<file path="src/rtl/dmem_arbiter_if.sv">
// Shared data-memory port bundle: two requesters on one side, the dmem on the other.
// The arbiter takes the slave view; requesters and memory model take the master view.
interface dmem_arbiter_if #(
    parameter int ADDR_W = 13,
    parameter int DATA_W = 32
);
    logic              a_req;
    logic              a_wren;
    logic              a_lock;
    logic [ADDR_W-1:0] a_addr;
    logic [DATA_W-1:0] a_wdata;
    logic              a_gnt;
    logic              a_rvalid;
    logic [DATA_W-1:0] a_rdata;

    logic              b_req;
    logic              b_wren;
    logic              b_lock;
    logic [ADDR_W-1:0] b_addr;
    logic [DATA_W-1:0] b_wdata;
    logic              b_gnt;
    logic              b_rvalid;
    logic [DATA_W-1:0] b_rdata;

    logic [ADDR_W-1:0] mem_address;
    logic [DATA_W-1:0] mem_data;
    logic              mem_wren;
    logic [DATA_W-1:0] mem_q;

    modport slave (
        input  a_req, a_wren, a_lock, a_addr, a_wdata,
        output a_gnt, a_rvalid, a_rdata,
        input  b_req, b_wren, b_lock, b_addr, b_wdata,
        output b_gnt, b_rvalid, b_rdata,
        output mem_address, mem_data, mem_wren,
        input  mem_q
    );

    modport master (
        output a_req, a_wren, a_lock, a_addr, a_wdata,
        input  a_gnt, a_rvalid, a_rdata,
        output b_req, b_wren, b_lock, b_addr, b_wdata,
        input  b_gnt, b_rvalid, b_rdata,
        input  mem_address, mem_data, mem_wren,
        output mem_q
    );
endinterface

</file>
<file path="src/rtl/dmem_arbiter.sv">
// Two-requester dmem arbiter: round robin on ties, bounded lock hold,
// single-cycle read latency with per-requester read-data hold.
module dmem_arbiter #(
    parameter int ADDR_W   = 13,
    parameter int DATA_W   = 32,
    parameter int MAX_HOLD = 8
) (
    input  logic           clock,
    input  logic           reset_btn,
    dmem_arbiter_if.slave  bus
);
    typedef enum logic [1:0] {IDLE, OWN_A, OWN_B} state_t;

    localparam logic [7:0] HOLD_MAX = 8'(MAX_HOLD);

    state_t            r_state;
    state_t            w_next;
    logic              r_last_b;
    logic [7:0]        r_hold;
    logic [7:0]        w_hold_nxt;
    logic              w_ga;
    logic              w_gb;
    logic              w_lock_a;
    logic              w_lock_b;
    logic              r_a_rv;
    logic              r_b_rv;
    logic [DATA_W-1:0] r_a_hold;
    logic [DATA_W-1:0] r_b_hold;

    always_comb begin
        w_ga       = 1'b0;
        w_gb       = 1'b0;
        w_next     = IDLE;
        w_hold_nxt = 8'd0;
        w_lock_a   = (r_state == OWN_A) && bus.a_lock && (r_hold < HOLD_MAX);
        w_lock_b   = (r_state == OWN_B) && bus.b_lock && (r_hold < HOLD_MAX);
        if (!reset_btn) begin
            w_ga = 1'b0;
        end else if (bus.a_req && bus.b_req) begin
            // Once the hold limit is hit the owner is also last winner,
            // so round robin alone hands the bus over.
            if (w_lock_a)      w_ga = 1'b1;
            else if (w_lock_b) w_gb = 1'b1;
            else if (r_last_b) w_ga = 1'b1;
            else               w_gb = 1'b1;
        end else begin
            w_ga = bus.a_req;
            w_gb = bus.b_req;
        end
        if (w_ga) w_next = OWN_A;
        if (w_gb) w_next = OWN_B;
        if (w_ga && bus.b_req)
            w_hold_nxt = (r_state == OWN_A) ? r_hold + 8'd1 : 8'd1;
        if (w_gb && bus.a_req)
            w_hold_nxt = (r_state == OWN_B) ? r_hold + 8'd1 : 8'd1;
    end

    always_comb begin
        bus.mem_address = '0;
        bus.mem_data    = '0;
        bus.mem_wren    = 1'b0;
        unique case (1'b1)
            w_ga: begin
                bus.mem_address = bus.a_addr;
                bus.mem_data    = bus.a_wdata;
                bus.mem_wren    = bus.a_wren;
            end
            w_gb: begin
                bus.mem_address = bus.b_addr;
                bus.mem_data    = bus.b_wdata;
                bus.mem_wren    = bus.b_wren;
            end
            default: ;
        endcase
    end

    always_ff @(posedge clock or negedge reset_btn) begin
        if (!reset_btn) begin
            r_state  <= IDLE;
            r_last_b <= 1'b1;
            r_hold   <= 8'd0;
            r_a_rv   <= 1'b0;
            r_b_rv   <= 1'b0;
            r_a_hold <= '0;
            r_b_hold <= '0;
        end else begin
            r_state <= w_next;
            r_hold  <= w_hold_nxt;
            if (w_ga)      r_last_b <= 1'b0;
            else if (w_gb) r_last_b <= 1'b1;
            r_a_rv <= w_ga & ~bus.a_wren;
            r_b_rv <= w_gb & ~bus.b_wren;
            if (r_a_rv) r_a_hold <= bus.mem_q;
            if (r_b_rv) r_b_hold <= bus.mem_q;
        end
    end

    // mem_q is only valid in the cycle after the address, so it is
    // passed straight through then and captured for later cycles.
    assign bus.a_gnt    = w_ga;
    assign bus.b_gnt    = w_gb;
    assign bus.a_rvalid = r_a_rv;
    assign bus.b_rvalid = r_b_rv;
    assign bus.a_rdata  = r_a_rv ? bus.mem_q : r_a_hold;
    assign bus.b_rdata  = r_b_rv ? bus.mem_q : r_b_hold;
endmodule

</file>
<file path="src/flat_wrapper.sv">
// flat-port wrapper written by rule: the top's interface ports become plain ports
module dmem_arbiter_flat 
#(
    parameter int ADDR_W   = 13,
    parameter int DATA_W   = 32,
    parameter int MAX_HOLD = 8
)
  (clock, reset_btn, bus_a_req, bus_a_wren, bus_a_lock, bus_a_addr, bus_a_wdata, bus_a_gnt, bus_a_rvalid, bus_a_rdata, bus_b_req, bus_b_wren, bus_b_lock, bus_b_addr, bus_b_wdata, bus_b_gnt, bus_b_rvalid, bus_b_rdata, bus_mem_address, bus_mem_data, bus_mem_wren, bus_mem_q);
  dmem_arbiter_if #(.ADDR_W(ADDR_W), .DATA_W(DATA_W)) bus_i ();
  input  logic clock;
  input  logic reset_btn;
  input wire logic [$bits(bus_i.a_req)-1:0] bus_a_req;
  input wire logic [$bits(bus_i.a_wren)-1:0] bus_a_wren;
  input wire logic [$bits(bus_i.a_lock)-1:0] bus_a_lock;
  input wire logic [$bits(bus_i.a_addr)-1:0] bus_a_addr;
  input wire logic [$bits(bus_i.a_wdata)-1:0] bus_a_wdata;
  output wire logic [$bits(bus_i.a_gnt)-1:0] bus_a_gnt;
  output wire logic [$bits(bus_i.a_rvalid)-1:0] bus_a_rvalid;
  output wire logic [$bits(bus_i.a_rdata)-1:0] bus_a_rdata;
  input wire logic [$bits(bus_i.b_req)-1:0] bus_b_req;
  input wire logic [$bits(bus_i.b_wren)-1:0] bus_b_wren;
  input wire logic [$bits(bus_i.b_lock)-1:0] bus_b_lock;
  input wire logic [$bits(bus_i.b_addr)-1:0] bus_b_addr;
  input wire logic [$bits(bus_i.b_wdata)-1:0] bus_b_wdata;
  output wire logic [$bits(bus_i.b_gnt)-1:0] bus_b_gnt;
  output wire logic [$bits(bus_i.b_rvalid)-1:0] bus_b_rvalid;
  output wire logic [$bits(bus_i.b_rdata)-1:0] bus_b_rdata;
  output wire logic [$bits(bus_i.mem_address)-1:0] bus_mem_address;
  output wire logic [$bits(bus_i.mem_data)-1:0] bus_mem_data;
  output wire logic [$bits(bus_i.mem_wren)-1:0] bus_mem_wren;
  input wire logic [$bits(bus_i.mem_q)-1:0] bus_mem_q;
  assign bus_i.a_req = bus_a_req;
  assign bus_i.a_wren = bus_a_wren;
  assign bus_i.a_lock = bus_a_lock;
  assign bus_i.a_addr = bus_a_addr;
  assign bus_i.a_wdata = bus_a_wdata;
  assign bus_a_gnt = bus_i.a_gnt;
  assign bus_a_rvalid = bus_i.a_rvalid;
  assign bus_a_rdata = bus_i.a_rdata;
  assign bus_i.b_req = bus_b_req;
  assign bus_i.b_wren = bus_b_wren;
  assign bus_i.b_lock = bus_b_lock;
  assign bus_i.b_addr = bus_b_addr;
  assign bus_i.b_wdata = bus_b_wdata;
  assign bus_b_gnt = bus_i.b_gnt;
  assign bus_b_rvalid = bus_i.b_rvalid;
  assign bus_b_rdata = bus_i.b_rdata;
  assign bus_mem_address = bus_i.mem_address;
  assign bus_mem_data = bus_i.mem_data;
  assign bus_mem_wren = bus_i.mem_wren;
  assign bus_i.mem_q = bus_mem_q;
  dmem_arbiter #(.ADDR_W(ADDR_W), .DATA_W(DATA_W), .MAX_HOLD(MAX_HOLD)) u_core (.clock(clock), .reset_btn(reset_btn), .bus(bus_i));
endmodule
</file>
<file path="config.mk">
export PLATFORM = asap7
export DESIGN_NAME = dmem_arbiter_flat
export DESIGN_NICKNAME = d
export VERILOG_FILES = /design/src/rtl/dmem_arbiter_if.sv /design/src/rtl/dmem_arbiter.sv /design/src/flat_wrapper.sv
export SDC_FILE = /design/constraint.sdc
export NUM_CORES = 1
export LEC_CHECK = 0
export BUFFER_PORTS_ARGS = -buffer_cell BUFx2_ASAP7_75t_R
export CORE_ASPECT_RATIO = 1.25
export CORE_UTILIZATION = 46
export CORNER = TC
export DETAILED_ROUTE_END_ITERATION = 8
export GPL_ROUTABILITY_DRIVEN = 0
export PLACE_DENSITY = 0.89
export SKIP_LAST_GASP = 1
export SYNTH_ARGS = -nofsm -noshare
export SYNTH_HDL_FRONTEND = slang
export SYNTH_SLANG_ARGS = --single-unit
</file>
<file path="constraint.sdc">
# times in ps, capacitances in fF
create_clock -name clock -period 380 [get_ports clock]
set_clock_uncertainty 5 [all_clocks]
set_input_delay 38 -clock clock [delete_from_list [all_inputs] [get_ports clock]]
set_output_delay 38 -clock clock [all_outputs]
set_load 1 [all_outputs]
</file>
Word-level counts from Yosys, hierarchy flattened
Index checks and enable logic that the tools add are counted.

Flip-flop bits (word level): 77. Logic and storage cells: 46.

Add/subtract/negate cells: 1. Order comparisons: 1. Equality and inequality tests: 2. Muxes and demuxes: 23. Bitwise logic cells: 4. Reduce and logical (&&, ||, !) cells: 8.

Operators with widths (number): 32-bit 2-to-1 mux (2); 32-bit one-hot mux with 2 select lines (1); 8-bit 2-to-1 mux (4); 13-bit one-hot mux with 2 select lines (1); 1-bit 2-to-1 mux (13); 8-bit by 1-bit adder with 8-bit output, second input constant (1); 8-bit by 4-bit less-than comparator with 1-bit output, second input constant (1); 1-bit logical AND (7); 1-bit AND (2); 2-bit by 1-bit == test with 1-bit output, second input constant (1); 2-bit == test, second input constant (1); 2-bit 2-to-1 mux (1); 1-bit inverter (2); 1-bit one-hot mux with 2 select lines (1); 2-bit nonzero test (1).

Longest topological paths before layout
Gate-level depths: netlist of run 1.

Word-level depth: 10. Depth in mapped cells: 7. Depth with buffers taken out: 5.

Least setup slack after synthesis of run 1
Ideal clock, no wire load.

Path kind: flip-flop to output port. Start: reg u_core.r_hold[4]. End: out bus_mem_data[13]. Arrival: 277.7 ps. Data required time: 337.0 ps. Setup slack: 59.3 ps. Cell stages (with the launch flop): 8. Cells stage by stage: DFFASRHQNx1 AND5x1 AND4x1 AO21x2 NAND2x1 BUFx3 BUFx6f AO32x2.

Word-level cells in the longest chain between the ends: 7. Elaborated cells between the ends (all ways): 12. Those cells by class: order compare (1); mux (9); reduce/logical (2).

Ends and longest elaborated chain: start: declaration (line dmem_arbiter.sv:19) `logic [7:0] r_hold;`; start signal: assignment (line dmem_arbiter.sv:88) `r_hold <= w_hold_nxt;`; 8-bit by 4-bit less-than comparator with 1-bit output * (line dmem_arbiter.sv:35, dmem_arbiter.sv:36); 1-bit logical AND (line dmem_arbiter.sv:36) `w_lock_b = (r_state == OWN_B) && bus.b_lock && (r_hold < HOLD_MAX);`; 1-bit 2-to-1 mux (line dmem_arbiter.sv:43) `else if (w_lock_b) w_gb = 1'b1;`; 1-bit 2-to-1 mux (line dmem_arbiter.sv:42) `if (w_lock_a) w_ga = 1'b1;`; 1-bit 2-to-1 mux (line dmem_arbiter.sv:39) `end else if (bus.a_req && bus.b_req) begin`; 1-bit 2-to-1 mux (line dmem_arbiter.sv:37) `if (!reset_btn) begin`; 32-bit one-hot mux with 2 select lines * (line dmem_arbiter.sv:62) `unique case (1'b1)`; end: declaration (line flat_wrapper.sv:29) `output wire logic [$bits(bus_i.mem_data)-1:0] bus_mem_data;`.

Mark *: on every way between the ends. The rest lies on a longest branch, timed or not.

Worst setup path in the final report of run 1
Start: reg u_core.r_hold[6]. End: out bus_mem_data[7].

The elaborated chain is that of the path after synthesis.

==> impl_metrics.ini, run 1 <==
[run_status]
outcome = finished, violations left
failed_checks = setup timing

[die]
dieArea_um2 = 166.6
initial_core_util_pct = 47.30
core_um2 = 115.5
fp.dieH_um = 14.18
chipWidth_um = 11.75
pin_count = 244
std_cell_rows = 44

[clock_network]
numCtsBuffers = 9
root_buffer = BUFx4
insertion_delay_ps = 63
clkSinkCount = 77
clk_path_buf_depth = 2
clk_pin_slew_ps = 24
cts_tree = done
htreeDepth = 3

[detailed_routing]
wl_per_cell_um = 2.125
route.m4.wl_um = 295
vias_per_cell = 6.682
m2Wirelength_um = 442
drtPass1Iterations = 4
wl_m3_um = 789
finalWirelength_mm = 1.668
drc = 0
drtIter0Drc = 177
vias = 5245
ant_nets = 0

[logic_synthesis]
netlist_area_um2 = 54.62
synth_area_leader_cell = DFFASRHQNx1
syn_inst = 335
yosysUniqueCellTypes = 26
synth_top_area_share_pct = 53.44
ys_seq_elements = 77
ys_warn_count = 1
yosys-top-cells-area = DFFASRHQNx1 (53%), OA21x2 (12%), NAND2x1 (12%), AO32x1 (5.8%), AO32x2 (4.8%)
synth_seq_area_share_pct = 53.44
postSynthAreaPerCell_um2 = 0.1630

[worst_setup_path]
critical_path_arrival_ps = 367
path_buf_inv = 2
crit_path_top_delay_cell = DFFASRHQNx1
slowest_delay_ps = 74
cp.required_ps = 337
worstPathMaxFanout = 25
endpoint_kind = primary output
criticalPathCategory = flip-flop to primary output
startpoint_type = flip-flop
critical_path.cell_chain = AND5x1, AND4x1, AO21x2, NAND2x1, BUFx10, AO32x2, BUFx2
critPathTopFamily = simple AND/OR/NAND/NOR gates

[sta]
worst_pin_slew_ps = 261.0
drv_slew = 0
rsz0062_at_grt = true
fin_crit_ps = 409.8
maxSlewHeadroom_pct = 18.43
final-setup-viol-count = 47
fmax_ghz = 2.440
whs_ps = 5.916
worst_slack_ps = -29.84
hold_viol_final = 0
fin_crit_sh_pct = 107.9

[flow_run]
max_cap_violations = 0

[global_route]
grt_pass1_vias = 5047
gr-total-overflow = 0
grt.total_usage_pct = 12.17
grt_first_pass_wirelength_mm = 2.537
grt_max_degree = 76

[power_and_ir_drop]
p_sw_mw = 0.2177
p_total_mw = 0.6987
swShare_pct = 31.15
ir_drop_uv = 3971
p_per_area_nw_per_um2 = 8505
pwr-share-comb_pct = 35.8
p_int_mw = 0.4810
clockPowerShare_pct = 22.5
leakage_nw = 60.10
p_seq_share_pct = 41.7

[placement]
post-dp-hpwl_mm = 1.278
place.port_buffers = 243
dp.cells = 720

[finish]
diodes = 0
syn2layout_area_growth_pct = 50.43
fill_cells = 551
final_nets = 822
finish.utilization_pct = 71.15
drive_gt1_share_pct = 59.11
layoutNonFillerInstCount = 785

[hold_path]
hold_class = input port to flip-flop
-- worst reg2reg max path: stages, from the launching register on --
cell,delay (ps)
DFFASRHQNx1,74
NAND2x1,13
OR5x1,51
AO21x2,33
NAND2x1,27
BUFx6f,31
AO32x1,26
BUFx2,18
-- synthesized netlist by cell type (all sizes together) --
| library cell | count |
|---|---|
| AND3 | 7 |
| OAI21 | 4 |
| AND2 | 7 |
| OR5 | 1 |
| AOI21 | 1 |
| OA21 | 63 |
| AO21 | 3 |
| AO31 | 1 |
| INV | 9 |
| XOR2 | 2 |
| NAND2 | 72 |
| TIEHI | 1 |
| OR4 | 1 |
| OR3 | 4 |
| AO32 | 47 |
| DFFASRHQN | 77 |
| BUF | 29 |
| OA211 | 1 |
| AND4 | 2 |
| OR2 | 2 |
| AND5 | 1 |
-- cell families (layout without fill, tap and decap cells) --
family	after synthesis	count (layout)	synth area share, %
AND/OR/NAND/NOR	97	97	15.72
XOR/XNOR	2	2	0.5873
other	1	77	0.08009
buffers and inverters	38	324	5.606
AO/OA/AOI/OAI	120	120	24.56
flip-flops	77	77	53.44
-- flip-flops by register name, indices dropped and copies added (netlist names) --
register	count
u_core.r_state	2
u_core.bus.a_rvalid	1
u_core.r_b_hold	32
u_core.r_last_b	1
u_core.bus.b_rvalid	1
u_core.r_hold	8
u_core.r_a_hold	32
-- routing by layer --
metal | up-vias | GRT usage [%] | share of wire, %
M1 | 1845 | - | -
M2 | 2714 | 21.31 | 26
M3 | 555 | 24.05 | 47
M4 | 127 | 7.614 | 18
M5 | 2 | 7.313 | 8.4
M6 | 2 | 0 | 0
M7 | - | 0 | 0.060
-- power groups by stage --
stage          logic (mW)  registers, mW  clock network [mW]
2_1_floorplan       0.135          0.295                   0
3_3_place_gp        0.233          0.297                   0
3_5_place_dp        0.237          0.298                   0
4_1_cts             0.249          0.292               0.158
5_1_grt             0.262          0.293               0.165
6_report            0.250          0.291               0.157
-- worst paths after layout --
| check | from | endpoint | slack (ps) | depth (start not counted) |
|---|---|---|---|---|
| min in group asynchronous | reset_btn | u_core.r_last_b$_DFFE_PN1P_ | 17 | 4 |
| max in group asynchronous | reset_btn | u_core.r_a_hold[25]$_DFF_PN0_ | 238 | 4 |
| worst min register to register | u_core.r_a_hold[9]$_DFF_PN0_ | u_core.r_a_hold[9]$_DFF_PN0_ | 49 | 1 |
| worst max register to register | u_core.r_hold[6]$_DFF_PN0_ | u_core.r_last_b$_DFFE_PN1P_ | 85 | 7 |
| worst min-delay path | bus_b_wren | u_core.bus.b_rvalid$_DFF_PN0_ | 6 | 4 |
| worst max-delay path | u_core.r_hold[6]$_DFF_PN0_ | bus_mem_data[7] | -30 | 7 |
-- per-stage QoR --
stage | setup WS, ps | TNS [ps] | instance area, µm²
detailed placement | 34.70 | 0 | 76.34
floorplan | 59.33 | 0 | 57.94
finish | -29.84 | -1223 | 82.16
global route | -39.19 | -1671 | 82.16
CTS | -29.32 | -1268 | 81.74
global placement | 39.83 | 0 | 76.34
-- placed cells by master (no fill, tap or decap), types with 3 or more instances in the layout --
cell         instances
OR3x1                4
TIEHIx1             77
AND2x2               7
AND3x1               7
OA21x2              63
BUFx6f               4
INVx1                9
BUFx4                9
AO32x1              27
BUFx3               11
AO32x2              20
BUFx10               3
OAI21x1              4
BUFx2              283
DFFASRHQNx1         77
NAND2x1             72
-- final cells by class --
class                      count  area [µm²]  share of cell area (%)
clock inverter                 4      0.3499                  0.4259
tie                           77       3.368                   4.099
inverter                       9      0.3937                  0.4791
sequential                    77       29.19                   35.53
multi-input combinational    219       22.32                   27.17
clock buffer                  12       1.400                   1.704
tap                           88       2.566                   3.123
timing repair buffer         299       22.57                   27.47
-- timing repair --
item	4_1_cts	5_1_grt
endpoints found under the setup margin	48	48
pin swaps	1	0
cloned	3	0
hold buffers	38	1
gates resized for setup	10	0
endpoints found under the hold margin	69	1
setup buffers	3	4
Power figures use the tool's default switching activity.
==> run 2, diff against run 1 <==
--- a/config.mk
+++ b/config.mk
@@ -12,6 +12,7 @@
 export DETAILED_ROUTE_END_ITERATION = 8
 export GPL_ROUTABILITY_DRIVEN = 0
 export PLACE_DENSITY = 0.89
+export RECOVER_POWER = 50
 export SKIP_LAST_GASP = 1
 export SYNTH_ARGS = -nofsm -noshare
 export SYNTH_HDL_FRONTEND = slang
==> impl_metrics.ini, run 2 (same netlist as run 1, synthesis figures left out) <==
[die]
std_cell_rows = 44
pin_count = 244
core_um2 = 115.5
chipWidth_um = 11.75
dieArea_um2 = 166.6
fp.dieH_um = 14.18
initial_core_util_pct = 47.30

[finish]
seq_area_um2 = 29.19
layout_common_cells = BUFx2 (287), DFFASRHQNx1 (77), TIEHIx1 (77)
multi_input_area_um2 = 22.32
largestRegisters = u_core.r_a_hold: 32 flops, u_core.r_b_hold: 32 flops, u_core.r_hold: 8 flops
fill_cells = 553
drive_gt1_share_pct = 59.11
syn2layout_area_growth_pct = 50.21
final_common_cell = BUFx2
final_nets = 822
diodes = 0

[worst_setup_path]
reg2reg_depth = 3
r2r_setup_slack_ps = 81
cp.required_ps = 337
criticalPathCategory = flip-flop to primary output
endpoint_kind = primary output
critical_path_arrival_ps = 366
r2r_end = u_core.r_b_hold[26]$_DFF_PN0_
worstPathMaxFanout = 25
startpoint_type = flip-flop
r2r-start = u_core.bus.b_rvalid$_DFF_PN0_

[global_route]
grt_first_pass_wirelength_mm = 2.537
grt_pass1_vias = 5047
grt.total_usage_pct = 12.17
gr-total-overflow = 0
grt_max_degree = 76

[hold_path]
min_from = bus_b_wren
holdPathEnd = u_core.bus.b_rvalid$_DFF_PN0_
whs_path_depth = 4
hold_class = input port to flip-flop

[placement]
place.port_buffers = 243
post-dp-hpwl_mm = 1.278

[sta]
worst_pin_slew_ps = 350.7
fin_crit_ps = 409.1
hold_viol_final = 0
maxSlewHeadroom_pct = -9.579
fin_tns_setup_ps = -1608
whs_ps = 5.888
worst_slack_ps = -29.08
rsz0062_at_grt = true
drv_slew = 76
fin_crit_sh_pct = 107.7
fmax_ghz = 2.445
final-setup-viol-count = 72

[clock_network]
cts_tree = done
clkSinkCount = 77
clk_path_buf_depth = 2
insertion_delay_ps = 63
numCtsBuffers = 9
root_buffer = BUFx4
htreeDepth = 3
clk_pin_slew_ps = 24

[detailed_routing]
vias = 5215
vias_per_cell = 6.643
finalWirelength_mm = 1.666
wl_per_cell_um = 2.122
drtIter0Drc = 171
drc = 0
ant_nets = 0
drtPass1Iterations = 4

[flow_run]
max_cap_violations = 0

[power_and_ir_drop]
ir_drop_uv = 3969
leakage_nw = 59.72
p_per_area_nw_per_um2 = 8512

[run_status]
outcome = finished, violations left
failed_checks = slew limit, setup timing
## run 2: repair_timing
item / 4_1_cts / 5_1_grt
setup buffers: 3 / 4
endpoints found under the setup margin: 48 / 48
hold buffers: 38 / 1
gates resized for setup: 10 / 0
gates cloned: 3 / 0
hold endpoints to repair: 69 / 1
pin swaps: 1 / 0
## run 2: critical path, cell delays in order, from the launching register on
cell and delay, ps:
DFFASRHQNx1 74, AND5x1 47, AND4x1 36, AO21x2 24
NAND2x1 22, BUFx10 35, AO32x2 40, BUFx2 21
## run 2: per-layer routing
layer  share of wire, %  wire length, µm  track usage, %
M7                    0                0               0
M6                    0                0               0
M5                  8.6              143           7.313
M4                   18              305           7.614
M3                   47              783           24.05
M2                   26              434           21.31
## run 2: through the flow
stage	setup WS, ps	cells	utilization, %	area, µm²	power (mW)
6_report	-29.08	785	71.05	82.04	0.6983
5_1_grt	-39.19	785	71.05	82.04	0.7196
4_1_cts	-29.32	780	70.78	81.74	0.6989
3_5_place_dp	34.70	720	66.11	76.34	0.5350
3_3_place_gp	39.83	720	66.11	76.34	0.5295
2_1_floorplan	59.33	411	-	57.94	0.4300
## run 2: worst max path at each step
stage / end / from
global route: bus_mem_data[9] / u_core.r_hold[6]$_DFF_PN0_
floorplan: bus_mem_data[13] / u_core.r_hold[4]$_DFF_PN0_
CTS: bus_mem_address[12] / u_core.r_hold[3]$_DFF_PN0_
global placement: bus_mem_data[4] / u_core.r_hold[3]$_DFF_PN0_
detailed placement: bus_mem_data[7] / u_core.r_hold[3]$_DFF_PN0_
finish: bus_mem_data[7] / u_core.r_hold[6]$_DFF_PN0_
## run 2: cell type report
type | instances | share of cell area, %
clock buffers | 12 | 1.706
clock inverters | 4 | 0.4265
inverters | 9 | 0.4798
multi-input cells | 219 | 27.21
flip-flops and latches | 77 | 35.58
well taps | 88 | 3.128
tie cells | 77 | 4.105
repair buffers | 299 | 27.37
## run 2: power by group
part	leakage (nW)	internal (mW)	switching (mW)	total [mW]
clock	2.17	0.0723	0.0847	0.157
combinational	43.7	0.139	0.111	0.250
sequential	13.9	0.270	0.0215	0.292
